$ cat config.mk
export PLATFORM = asap7
export DESIGN_NAME = gfx_bank_scheduler_flat
export DESIGN_NICKNAME = d
export VERILOG_FILES = /design/src/rtl/gfx_pkg.sv /design/src/rtl/gfx_bank_scheduler_if.sv /design/src/rtl/gfx_bank_port.sv /design/src/rtl/gfx_bank_scheduler.sv /design/src/flat_wrapper.sv
export SDC_FILE = /design/constraint.sdc
export NUM_CORES = 1
export LEC_CHECK = 0
export BUFFER_PORTS_ARGS = -buffer_cell BUFx2_ASAP7_75t_R
export CORE_MARGIN = 1
export CORE_UTILIZATION = 41
export CORNER = BC
export DETAILED_ROUTE_END_ITERATION = 16
export SLEW_MARGIN = 20
export SYNTH_ARGS = -nofsm -noshare
export SYNTH_HDL_FRONTEND = slang
export SYNTH_SLANG_ARGS = --single-unit
$ cat constraint.sdc
# times in ps, capacitances in fF
create_clock -name CLK -period 638 [get_ports CLK]
set_input_delay 63.8 -clock CLK [delete_from_list [all_inputs] [get_ports CLK]]
set_output_delay 63.8 -clock CLK [all_outputs]
set_load 2 [all_outputs]
$ cat src/rtl/gfx_pkg.sv
// gfx_pkg: shared constants and types for the gfx bank scheduler.
// Requester indices, bank FSM encoding, bank-select width, RR helper.
package gfx_pkg;

  localparam int N_REQ      = 4;
  localparam int BANK_SEL_W = 2;

  localparam int REQ_SPRITE = 0;
  localparam int REQ_BG0    = 1;
  localparam int REQ_BG1    = 2;
  localparam int REQ_OV     = 3;

  typedef enum logic {
    BANK_IDLE = 1'b0,
    BANK_BUSY = 1'b1
  } bank_state_e;

  typedef logic [BANK_SEL_W-1:0] req_idx_t;

  typedef struct packed {
    logic     hit;
    req_idx_t idx;
  } grant_t;

  // first candidate at or above ptr, wrapping; lowest offset wins
  function automatic grant_t rr_pick(
    input logic [N_REQ-1:0] cand,
    input req_idx_t         ptr
  );
    grant_t   g;
    req_idx_t r;
    g = '0;
    for (int k = N_REQ - 1; k >= 0; k--) begin
      r = ptr + req_idx_t'(k);
      if (cand[r]) begin
        g.hit = 1'b1;
        g.idx = r;
      end
    end
    return g;
  endfunction

endpackage

$ cat src/rtl/gfx_bank_scheduler_if.sv
// gfx_bank_scheduler_if: requester and bank-side signals of the scheduler.
// slave = scheduler view, master = requesters plus bank memories.
interface gfx_bank_scheduler_if #(
  parameter int BITS              = 16,
  parameter int BANK_ADDRESS_BITS = 14
);

  logic [4*(BANK_ADDRESS_BITS+2)-1:0] REQ_ADDR;
  logic [3:0]                         REQ_VALID;
  logic [3:0]                         REQ_READY;
  logic [4*BITS-1:0]                  REQ_DATA;
  logic [4*BANK_ADDRESS_BITS-1:0]     B_ADDR;
  logic [3:0]                         B_VALID;
  logic [4*BITS-1:0]                  B_DIN;
  logic [3:0]                         B_READY;

  modport slave (
    input  REQ_ADDR, REQ_VALID, B_DIN, B_READY,
    output REQ_READY, REQ_DATA, B_ADDR, B_VALID
  );

  modport master (
    output REQ_ADDR, REQ_VALID, B_DIN, B_READY,
    input  REQ_READY, REQ_DATA, B_ADDR, B_VALID
  );

endinterface

$ cat src/rtl/gfx_bank_port.sv
// gfx_bank_port: one bank's IDLE/BUSY FSM, RR pointer and address latch.
// GFX_SCHED_SPRITE_PRIO_EN: sprite requester overrides the pointer.
module gfx_bank_port
  import gfx_pkg::*;
#(
  parameter int AW = 14
) (
  input  logic                     CLK,
  input  logic                     RST,
  input  logic [N_REQ-1:0]         cand,
  input  logic [N_REQ-1:0][AW-1:0] addr_in,
  input  logic                     b_ready,
  output logic                     b_valid,
  output logic [AW-1:0]            b_addr,
  output logic                     done,
  output req_idx_t                 owner
);

  bank_state_e state;
  req_idx_t    ptr;
  grant_t      pick;

  // choose the winner among requesters pending on this bank
  always_comb begin
    pick = rr_pick(cand, ptr);
`ifdef GFX_SCHED_SPRITE_PRIO_EN
    if (cand[REQ_SPRITE]) begin
      pick.hit = 1'b1;
      pick.idx = req_idx_t'(REQ_SPRITE);
    end
`endif
  end

  assign done = (state == BANK_BUSY) && b_ready;

  // grant in IDLE, hold the bank request in BUSY until b_ready
  always_ff @(posedge CLK) begin
    if (RST) begin
      state   <= BANK_IDLE;
      ptr     <= '0;
      owner   <= '0;
      b_valid <= 1'b0;
      b_addr  <= '0;
    end else begin
      unique case (state)
        BANK_IDLE: begin
          if (pick.hit) begin
            state   <= BANK_BUSY;
            owner   <= pick.idx;
            b_addr  <= addr_in[pick.idx];
            b_valid <= 1'b1;
`ifdef GFX_SCHED_SPRITE_PRIO_EN
            if (pick.idx != req_idx_t'(REQ_SPRITE))
              ptr <= pick.idx + 2'd1;
`else
            ptr <= pick.idx + 2'd1;
`endif
          end
        end
        BANK_BUSY: begin
          if (b_ready) begin
            state   <= BANK_IDLE;
            b_valid <= 1'b0;
          end
        end
      endcase
    end
  end

endmodule

$ cat src/rtl/gfx_bank_scheduler.sv
// gfx_bank_scheduler: routes four requesters onto four independent banks.
// GFX_SCHED_SPRITE_PRIO_EN (in gfx_bank_port) gives sprite priority.
module gfx_bank_scheduler
  import gfx_pkg::*;
#(
  parameter int BITS              = 16,
  parameter int BANK_ADDRESS_BITS = 14
) (
  input logic                  CLK,
  input logic                  RST,
  gfx_bank_scheduler_if.slave  bus
);

  localparam int AW = BANK_ADDRESS_BITS;
  localparam int RW = AW + BANK_SEL_W;

  logic [N_REQ-1:0][AW-1:0]         req_lo;
  logic [N_REQ-1:0][BANK_SEL_W-1:0] req_bank;
  logic [N_REQ-1:0][N_REQ-1:0]      cand;
  logic [N_REQ-1:0]                 done;
  logic [N_REQ-1:0]                 b_valid;
  logic [N_REQ-1:0][AW-1:0]         b_addr;
  req_idx_t                         owner [N_REQ];
  logic [N_REQ-1:0][BITS-1:0]       b_din;
  logic [N_REQ-1:0]                 ready_q;
  logic [N_REQ-1:0]                 ready_d;
  logic [N_REQ-1:0][BITS-1:0]       data_q;
  logic [N_REQ-1:0][BITS-1:0]       data_d;

  assign b_din = bus.B_DIN;

  // split addresses; a requester is a candidate only while not pulsing
  always_comb begin
    req_lo   = '0;
    req_bank = '0;
    cand     = '0;
    for (int r = 0; r < N_REQ; r++) begin
      req_lo[r]   = bus.REQ_ADDR[r*RW +: AW];
      req_bank[r] = bus.REQ_ADDR[r*RW+AW +: BANK_SEL_W];
    end
    for (int b = 0; b < N_REQ; b++)
      for (int r = 0; r < N_REQ; r++)
        cand[b][r] = bus.REQ_VALID[r] && !ready_q[r]
                     && (req_bank[r] == req_idx_t'(b));
  end

  for (genvar b = 0; b < N_REQ; b++) begin : g_bank
    gfx_bank_port #(
      .AW(AW)
    ) u_port (
      .CLK     (CLK),
      .RST     (RST),
      .cand    (cand[b]),
      .addr_in (req_lo),
      .b_ready (bus.B_READY[b]),
      .b_valid (b_valid[b]),
      .b_addr  (b_addr[b]),
      .done    (done[b]),
      .owner   (owner[b])
    );
  end

  // steer bank completions back to their owners
  always_comb begin
    ready_d = '0;
    data_d  = data_q;
    for (int b = N_REQ - 1; b >= 0; b--) begin
      if (done[b]) begin
        ready_d[owner[b]] = 1'b1;
        data_d[owner[b]]  = b_din[b];
      end
    end
  end

  // one-cycle ready pulse; data holds between completions
  always_ff @(posedge CLK) begin
    if (RST) begin
      ready_q <= '0;
      data_q  <= '0;
    end else begin
      ready_q <= ready_d;
      data_q  <= data_d;
    end
  end

  assign bus.REQ_READY = ready_q;
  assign bus.REQ_DATA  = data_q;
  assign bus.B_VALID   = b_valid;
  assign bus.B_ADDR    = b_addr;

endmodule

$ cat src/flat_wrapper.sv
// flat-port wrapper written by rule: the top's interface ports become plain ports
module gfx_bank_scheduler_flat import gfx_pkg::*;
#(
  parameter int BITS              = 16,
  parameter int BANK_ADDRESS_BITS = 14
)
  (CLK, RST, bus_REQ_ADDR, bus_REQ_VALID, bus_B_DIN, bus_B_READY, bus_REQ_READY, bus_REQ_DATA, bus_B_ADDR, bus_B_VALID);
  gfx_bank_scheduler_if #(.BITS(BITS), .BANK_ADDRESS_BITS(BANK_ADDRESS_BITS)) bus_i ();
  input logic CLK;
  input logic RST;
  input wire logic [$bits(bus_i.REQ_ADDR)-1:0] bus_REQ_ADDR;
  input wire logic [$bits(bus_i.REQ_VALID)-1:0] bus_REQ_VALID;
  input wire logic [$bits(bus_i.B_DIN)-1:0] bus_B_DIN;
  input wire logic [$bits(bus_i.B_READY)-1:0] bus_B_READY;
  output wire logic [$bits(bus_i.REQ_READY)-1:0] bus_REQ_READY;
  output wire logic [$bits(bus_i.REQ_DATA)-1:0] bus_REQ_DATA;
  output wire logic [$bits(bus_i.B_ADDR)-1:0] bus_B_ADDR;
  output wire logic [$bits(bus_i.B_VALID)-1:0] bus_B_VALID;
  assign bus_i.REQ_ADDR = bus_REQ_ADDR;
  assign bus_i.REQ_VALID = bus_REQ_VALID;
  assign bus_i.B_DIN = bus_B_DIN;
  assign bus_i.B_READY = bus_B_READY;
  assign bus_REQ_READY = bus_i.REQ_READY;
  assign bus_REQ_DATA = bus_i.REQ_DATA;
  assign bus_B_ADDR = bus_i.B_ADDR;
  assign bus_B_VALID = bus_i.B_VALID;
  gfx_bank_scheduler #(.BITS(BITS), .BANK_ADDRESS_BITS(BANK_ADDRESS_BITS)) u_core (.CLK(CLK), .RST(RST), .bus(bus_i));
endmodule
Word-level counts from Yosys, hierarchy flattened:

Cells that the tools add are included.

* bits in registers: 148
* output and inout bits: 128

* $add $sub $neg: 16
* order comparisons: 28
* equal/unequal tests: 20
* multiplexer cells: 108
* bitwise operators: 7
* reduce and logical (&&, ||, !) cells: 44

Operators with widths (number)
* 64-bit bitwise mux: 4
* 64-bit two-way mux: 4
* 16-bit demux with 2-bit select: 4
* 14-bit binary-select mux with 2-bit select: 4
* 2-bit by 3-bit < comparator with 1-bit output (second input constant): 24
* 16-bit two-way mux: 4
* 14-bit two-way mux: 4
* 3-bit two-way mux: 16
* 1-bit two-way mux: 36
* 1-bit binary-select mux with 2-bit select: 16
* 1-bit logical AND: 28
* 2-bit by 1-bit adder with 2-bit output (second input constant): 8
* 2-bit adder (second input constant): 8
* 2-bit == test (second input constant): 8
* 4-bit two-way mux: 4
* 2-bit != test (second input constant): 8
* 1-bit one-hot mux with 2 select lines: 8
* 2-bit AND reduction: 8
* 4-bit OR: 3
* 1-bit demux with 2-bit select: 4
* 2-bit by 1-bit == test with 1-bit output (second input constant): 4
* 2-bit by 1-bit greater-or-equal comparator with 1-bit output (second input constant): 4
* 2-bit zero test: 4
* 1-bit zero test: 4
* 1-bit inverter: 4

Depth between registers and ports, before layout:

Gate-level depths: netlist of run 1.

* word-level depth: 12
* gate-level depth with buffers: 9
* mapped depth without buffers: 6

Cells and area by module:

Synthesis of run 1 repeated with hierarchy kept, for this count alone.

* cell total of the unflattened synthesis: 1274
* area, all modules: 150.057 um^2

By module, submodules not included
* gfx_bank_port: instances 4, cells each 182, area an instance 20.397 um^2
* gfx_bank_scheduler: instances 1, cells each 546, area an instance 68.468 um^2

Least setup slack after synthesis of run 1:

Ideal clock, no wire load.

* kind: input port to flip-flop
* from: input port bus_REQ_ADDR[30]
* to: register u_core.g_bank[1].u_port.b_addr[9]
* library setup time: 15.1 ps
* arrival: 232.3 ps
* slack: 390.6 ps
* stages: 8
* path buffers: 2
* cell sequence: AND3x1 AO32x1 BUFx6f OA31x2 OA31x2 BUFx6f OA21x2 OA21x2

* cells in the longest elaborated chain, start to end: 10
* elaborated cells between the ends (all ways): 17
* those cells by class: 1 x eq/ne; 14 x mux; 2 x reduce/logical

Ends and longest elaborated chain
* start, declared: line flat_wrapper.sv:11 `input wire logic [$bits(bus_i.REQ_ADDR)-1:0] bus_REQ_ADDR;`
* 2-bit by 1-bit == test with 1-bit output (*): line gfx_bank_scheduler.sv:44 `&& (req_bank[r] == req_idx_t'(b));`
* 1-bit logical AND (*): line gfx_bank_scheduler.sv:44
* 1-bit binary-select mux with 2-bit select: line gfx_pkg.sv:35 `if (cand[r]) begin`
* 1-bit two-way mux (not written as such): line gfx_pkg.sv:35
* 3-bit two-way mux (3 in series): line gfx_pkg.sv:35
* 3-bit two-way mux (*): line gfx_pkg.sv:35
* 14-bit binary-select mux with 2-bit select: line gfx_bank_port.sv:50 `b_addr <= addr_in[pick.idx];`
* 14-bit two-way mux (not written as such): line gfx_bank_port.sv:50
* end signal, assigned: line gfx_bank_port.sv:50
* end, declared: line gfx_bank_port.sv:14 `output logic [AW-1:0] b_addr,`

Mark *: on every way between the ends. The rest lies on a longest branch, timed or not. The select of a mux whose other input is x is not followed.
A chain may end at the register's enable or synchronous reset.

Final worst setup path of run 1:

* from: register u_core.g_bank[3].u_port.state
* to: register u_core.data_q, in the netlist u_core.bus.REQ_DATA[4]

* cells in the longest elaborated chain, start to end: 8

Ends and longest elaborated chain
* start, declared: line gfx_bank_port.sv:19 `bank_state_e state;`
* start signal, assigned: line gfx_bank_port.sv:39 `state <= BANK_IDLE;`
* start signal, assigned: line gfx_bank_port.sv:48 `state <= BANK_BUSY;`
* start signal, assigned: line gfx_bank_port.sv:62 `state <= BANK_IDLE;`
* 1-bit logical AND (*): line gfx_bank_port.sv:34 `assign done = (state == BANK_BUSY) && b_ready;`
* 64-bit two-way mux (*): line gfx_bank_scheduler.sv:68 `if (done[b]) begin`
* 64-bit bitwise mux: line gfx_bank_scheduler.sv:70 `data_d[owner[b]] = b_din[b];`
* 64-bit two-way mux (*): line gfx_bank_scheduler.sv:68
* 64-bit bitwise mux: line gfx_bank_scheduler.sv:70
* 64-bit two-way mux (*): line gfx_bank_scheduler.sv:68
* 64-bit bitwise mux: line gfx_bank_scheduler.sv:70
* 64-bit two-way mux (*): line gfx_bank_scheduler.sv:68
* end signal, assigned: line gfx_bank_scheduler.sv:82 `data_q <= data_d;`
* end, declared: line gfx_bank_scheduler.sv:27 `logic [N_REQ-1:0][BITS-1:0] data_q;`

Mark *: on every way between the ends. The rest lies on a longest branch, timed or not.

==> metrics.md, run 1 <==
| Metric | Value |
|---|---|
| All-Layer GR Usage | `0.140` |
| Most frequent cells in the layout | `265 x BUFx2, 222 x INVx1, 159 x OA211x2` |
| Crit. Startpoint | `u_core.g_bank[3].u_port.state` |
| Max-cap violations | `0` |
| 1st-iter DRT viols | `545` |
| CP max stage cell | `DFFHQNx1` |
| F_max | `2560 MHz` |
| Routed length per instance | `3.42 µm` |
| Ratio of cells with drive above 1 in the final layout | `0.409` |
| Pwr dens | `6230 nW/µm²` |
| Die ar. | `530 µm²` |
| Cell count after synthesis | `1539` |
| M3 WL post-DR | `3160 µm` |
| Starting Density | `0.416` |
| Die width | `23.0 µm` |
| Setup CP Type | `reg2reg` |
| Clk_skew | `5.56 ps` |
| Syn. warnings | `1` |
| Final #Nets | `1833` |
| Max-slew violation total from the final report | `0` |
| Core area | `436 µm²` |
| H-Tree Depth | `4` |
| Post-CTS Setup Inserts | `0` |
| Commonest non-fill, non-tap cell in the layout | `BUFx2` |
| Setup ws final | `247 ps` |
| Remaining global-route overflow | `0` |
| Worst Tran Pin Value | `245 ps` |
| GPL Wtd Cong | `0.598` |
| Vias in the first global route | `14600` |
| Register Area | `43.2 µm²` |
| CP endpoint kind | `flip-flop` |
| Max FO, Critical Path | `41` |
| RR Startpoint | `u_core.g_bank[3].u_port.state` |
| Antenna-violating nets left | `0` |
| DP HPWL | `4650 µm` |
| Yosys reg bits | `148` |
| CP max stage delay | `103 ps` |
| Number of remaining DRC errors | `0` |
| Root Driver | `BUFx4` |
| Hold WC Path Type | `in2reg` |
| Mapped Area | `181 µm²` |
| Hold Crit Start | `bus_B_DIN[31]` |
| Largest net degree at the start of global routing | `60` |
| Clk buf depth | `2` |
| Area growth syn-to-layout | `11.3%` |
| CP Buf/Inv Count | `2` |
| Period utilization | `0.613` |
| Status | `finished clean` |
| Multi-input logic area | `117 µm²` |
| Slew Limit Headroom | `0.235` |
| # resized after CTS | `0` |
| M4 WL | `748 µm` |
| First-pass GRT wire length | `9020 µm` |
| Worst-Skew Late Latency | `68 ps` |
| # setup viols final | `0` |
| Clock sinks | `148` |
| Die Y-Extent | `23.0 µm` |
| M2 WL | `2220 µm` |
| Sequential fraction of the synthesis area | `0.238` |
| Syn_area_per_cell | `0.118 µm²` |
| FILL cells | `2433` |
| Synthesized Nets | `1677` |
| Hold Buf Count CTS | `0` |
| Port Buf Inserts | `265` |
| I/O pins | `266` |
| Total negative slack | `0 ps` |
| Worst vdd ir | `0.00268 V` |
| Synth cell types | `46` |
| Place WS | `249 ps` |
| Via count | `16800` |
| Worst path top cell family by delay | `buffers and inverters` |
| Critical Path Start Type | `flip-flop` |
| Crit-path cells | `INVx1 -> AND4x1 -> INVx1 -> OA211x2 -> OR3x1 -> AOI21x1` |
| Leakage | `123 nW` |
| RSZ-0062 raised after global routing | `false` |
| Std cell rows | `77` |
| Clk slew on worst S/H paths | `15 ps` |
| Iteration count of the initial detailed-routing pass | `6` |
| N_diodes | `0` |
| Final min period | `391 ps` |
| Most frequent CP cell | `INVx1` |
| Num CTS Buffers | `17` |
| Routed wire length | `6380 µm` |
| CP required | `689 ps` |
| CTS tree | `done` |
| Via density | `9.01` |
| Hold Fails Final Rpt | `0` |
| Worst Path Arrival | `442 ps` |
-- metal layers --
metal	GRT usage	up-vias	share of wire
M1	-	5919	-
M6	0	0	0.0016
M2	0.310	9210	0.35
M5	0.0362	7	0.037
M3	0.292	1453	0.50
M7	0	-	0
M4	0.0394	196	0.12
-- registers in the layout, indices dropped and copies added (netlist names) --
register	flops
u_core.bus.REQ_DATA	64
u_core.bus.REQ_READY	4
u_core.g_bank.u_port.b_addr	56
u_core.g_bank.u_port.b_valid	4
u_core.g_bank.u_port.owner	8
u_core.g_bank.u_port.ptr	8
u_core.g_bank.u_port.state	4
-- synth_stat cells (all sizes together) --
cell    number  share of area
DFFHQN     148           0.24
AOI22        3         0.0024
OA31         2         0.0024
OR5         35          0.023
OAI21       10         0.0064
AO31         3         0.0039
AOI211       9         0.0087
BUF        134          0.058
AO32         3         0.0019
NOR3         2         0.0025
NOR2        75          0.037
AND2        74          0.036
AOI221      49          0.055
AO21        68          0.033
OR2         13         0.0063
OAI22        7         0.0056
OA221        8          0.010
XOR2         2         0.0018
NAND3       47          0.042
INV        226          0.055
AOI21       51          0.033
OA211      159           0.10
AO221       46          0.037
AND4        19          0.011
AO22         4         0.0029
XNOR2        2         0.0018
NAND2       73          0.036
OA33         2         0.0016
AND3        72          0.036
OR3         64          0.031
OA21       103          0.058
AO222       14          0.014
OR4         11         0.0062
AO211        1         0.0013
-- worst min-delay path, cell delays in order --
cell,delay (ps)
BUFx2,15
OAI22x1,10
AOI21x1,7
-- cell type report --
cell class / count / share of cell area
inverter: 226 / 0.0493
clock buffer: 20 / 0.0222
timing repair buffer: 271 / 0.0999
clock inverter: 12 / 0.00948
multi-input combinational: 1031 / 0.583
tap: 154 / 0.0223
sequential: 148 / 0.214
-- logic make-up (layout without fill, tap and decap cells) --
family	count (synthesis)	count (layout)	share of synthesized area
buf+inv	360	529	0.113
simple gates	485	485	0.265
flops	148	148	0.238
xor+xnor	4	4	0.00354
compound gates	542	542	0.379
-- where the power goes --
| part | leakage [nW] | total, W | internal, W | switching, W |
|---|---|---|---|---|
| clock | 5.39 | 0.000392 | 0.000216 | 0.000176 |
| sequential | 24.1 | 0.000443 | 0.000405 | 0.0000381 |
| combinational | 93.9 | 0.000421 | 0.000192 | 0.000228 |
-- worst paths after layout --
kind / to / cells past startpoint / slack, ps
worst min register to register: u_core.bus.REQ_DATA[56] / 1 / 43
worst min-delay path: u_core.bus.REQ_DATA[15] / 3 / 17
worst max-delay path: u_core.bus.REQ_DATA[4] / 6 / 247
worst max register to register: u_core.bus.REQ_DATA[4] / 6 / 247
-- through the flow --
| step | cell area [µm²] | cells | util | power (W) | hold slack [ps] |
|---|---|---|---|---|---|
| 2_1_floorplan | 181 | 1539 | - | 0.000768 | 40.7 |
| 5_1_grt | 202 | 1862 | 0.463 | 0.00128 | 13.5 |
| 6_report | 202 | 1862 | 0.463 | 0.00126 | 17.3 |
| 3_5_place_dp | 195 | 1828 | 0.447 | 0.000871 | 42.8 |
| 3_3_place_gp | 195 | 1828 | 0.447 | 0.000869 | 42.5 |
| 4_1_cts | 201 | 1860 | 0.462 | 0.00125 | 15.5 |
Power figures use the tool's default switching activity.
==> run 2: changes to the inputs <==
--- a/config.mk
+++ b/config.mk
@@ -10,6 +10,7 @@
 export CORE_UTILIZATION = 41
 export CORNER = BC
 export DETAILED_ROUTE_END_ITERATION = 16
+export PLACE_DENSITY = 0.66
 export SLEW_MARGIN = 20
 export SYNTH_ARGS = -nofsm -noshare
 export SYNTH_HDL_FRONTEND = slang
==> constraint.sdc (replaced) <==
# times in ps, capacitances in fF
create_clock -name CLK -period 330 [get_ports CLK]
set_input_delay 33 -clock CLK [delete_from_list [all_inputs] [get_ports CLK]]
set_output_delay 33 -clock CLK [all_outputs]
set_load 2 [all_outputs]
==> metrics.md, run 2 (synthesis gave the netlist of run 1 again) <==
| Metric | Value |
|---|---|
| Crit-path cells | `INVx1 -> AND3x1 -> NAND2x1 -> NAND2x1 -> OAI22x1 -> BUFx2 -> AOI21x1 -> BUFx2` |
| Die Y-Extent | `23.0 µm (unchanged)` |
| Most frequent cells in the layout | `352 x BUFx2, 222 x INVx1, 159 x OA211x2` |
| Status | `finished clean` |
| Total negative slack | `0 ps (unchanged)` |
| Starting Density | `0.416 (unchanged)` |
| Port Buf Inserts | `265 (unchanged)` |
| Worst vdd ir | `0.00475 V (+77%)` |
| Number of remaining DRC errors | `0 (unchanged)` |
| H-Tree Depth | `4 (unchanged)` |
| Worst hold margin | `2.57 ps (-14.8 ps)` |
| Iteration count of the initial detailed-routing pass | `6 (unchanged)` |
| I/O pins | `266 (unchanged)` |
| Root Driver | `BUFx4` |
| GPL Wtd Cong | `0.617 (+3.1%)` |
| CP Buf/Inv Count | `3 (+1)` |
| Hold Buf Count CTS | `77 (+77)` |
| CP required | `386 ps (-303 ps)` |
| Worst Path Arrival | `338 ps (-104 ps)` |
| First-pass GRT wire length | `9020 µm (about the same)` |
| 1st-iter DRT viols | `508 (-6.8%)` |
| Pwr dens | `11800 nW/µm² (+90%)` |
| Routed length per instance | `3.14 µm (-8.4%)` |
| Largest net degree at the start of global routing | `60 (unchanged)` |
| All-Layer GR Usage | `0.137 (-0.00250)` |
| Final #Nets | `1944 (+6.1%)` |
| Via count | `17100 (+1.9%)` |
| Area growth syn-to-layout | `15.8%` |
| Clock sinks | `148 (unchanged)` |
| # setup viols final | `0 (unchanged)` |
| CP max stage cell | `NAND2x1` |
| Max-cap violations | `0 (unchanged)` |
| Clk slew on worst S/H paths | `14 ps (about the same)` |
| Commonest non-fill, non-tap cell in the layout | `BUFx2` |
| Core area | `436 µm² (unchanged)` |
| Worst path top cell family by delay | `simple AND/OR/NAND/NOR gates` |
| Clk buf depth | `2 (unchanged)` |
| Period utilization | `0.855 (+0.242)` |
| Worst-Skew Late Latency | `66 ps (-2 ps)` |
| Hold Fails Final Rpt | `0 (unchanged)` |
| Hold WC Path Type | `in2reg` |
| Via density | `8.67 (-3.8%)` |
| Num CTS Buffers | `17 (unchanged)` |
| Slew Limit Headroom | `0.397 (+0.162)` |
| F_max | `3540 MHz (+39%)` |
| Clk_skew | `4.13 ps (-1.42 ps)` |
| Worst Tran Pin Value | `193 ps (-51.7 ps)` |
| Die ar. | `530 µm² (unchanged)` |
| Final min period | `282 ps (-109 ps)` |
| # resized after CTS | `0 (unchanged)` |
| N_diodes | `0 (unchanged)` |
| Std cell rows | `77 (unchanged)` |
| CTS tree | `done` |
| Remaining global-route overflow | `0 (unchanged)` |
| CP endpoint kind | `flip-flop` |
| Max FO, Critical Path | `11 (-73%)` |
| Critical Path Start Type | `flip-flop` |
| Leakage | `130 nW (+5.7%)` |
| Routed wire length | `6190 µm (-3.0%)` |
| DP HPWL | `4610 µm (-0.98%)` |
| Vias in the first global route | `15300 (+4.9%)` |
| Ratio of cells with drive above 1 in the final layout | `0.445 (+0.0361)` |
| Antenna-violating nets left | `0 (unchanged)` |
| RSZ-0062 raised after global routing | `false` |
| Post-CTS Setup Inserts | `0 (unchanged)` |
| Setup CP Type | `reg2reg` |
| Max FFs per register | `64 (unchanged)` |
| Die width | `23.0 µm (unchanged)` |
| CP max stage delay | `53 ps (-49 ps)` |
| Max-slew violation total from the final report | `0 (unchanged)` |
| Tot Pwr | `0.00248 W (+98%)` |
[run 2: cell count changes in the layout (fill, tap and decap cells not counted), sizes merged]
cell	before	now
BUF	291	411
CKINVDC	3	0
INV	235	229
[run 2: worst paths after layout]
kind | slack [ps] | start | depth (start not counted) | to
hold / removal | 3 | bus_B_DIN[27] | 4 | u_core.bus.REQ_DATA[59]
hold reg to reg | 43 | u_core.bus.REQ_DATA[49] | 1 | u_core.bus.REQ_DATA[49]
setup / recovery | 48 | u_core.g_bank[1].u_port.state | 8 | u_core.bus.REQ_DATA[2]
setup reg to reg | 48 | u_core.g_bank[1].u_port.state | 8 | u_core.bus.REQ_DATA[2]
[run 2: cell type report]
type / count / area (µm²)
flip-flops and latches: 148 / 43.2
inverters: 226 / 9.94
multi-input cells: 1031 / 117
well taps: 154 / 4.49
clock inverters: 3 / 0.248
clock buffers: 29 / 5.73
fillers: 2356 / 226
repair buffers: 382 / 28.8
[run 2: tightest hold or removal path: cells and delay by family]
| family | cells | cell delay (ps) |
|---|---|---|
| AND/OR/NAND/NOR | 2 | 20 |
| AO/OA/AOI/OAI | 1 | 10 |
| buffers and inverters | 1 | 15 |
[run 2: report_power, final]
part | leakage (nW) | switching, W | internal, W
Combinational | 101 | 0.000468 | 0.000397
Clock | 5.62 | 0.000289 | 0.000489
Sequential | 24.1 | 0.0000548 | 0.000784
Total | 130 | 0.000811 | 0.00167
[run 2: metal layers]
| layer | wire (µm) | global-route usage |
|---|---|---|
| M3 | 3040 | 0.284 |
| M5 | 221 | 0.0332 |
| M4 | 869 | 0.0448 |
| M6 | 0 | 0 |
| M2 | 2050 | 0.304 |
| M7 | 0 | 0 |
[run 2: through the flow]
step                       util  cell area, µm²  std cells  setup slack [ps]
after floorplan               -             181       1539               101
after global placement    0.454             198       1858              70.6
after detailed placement  0.454             198       1858              68.9
after CTS                 0.480             209       1967              57.5
after global routing      0.481             210       1973              43.5
final                     0.481             210       1973              47.8
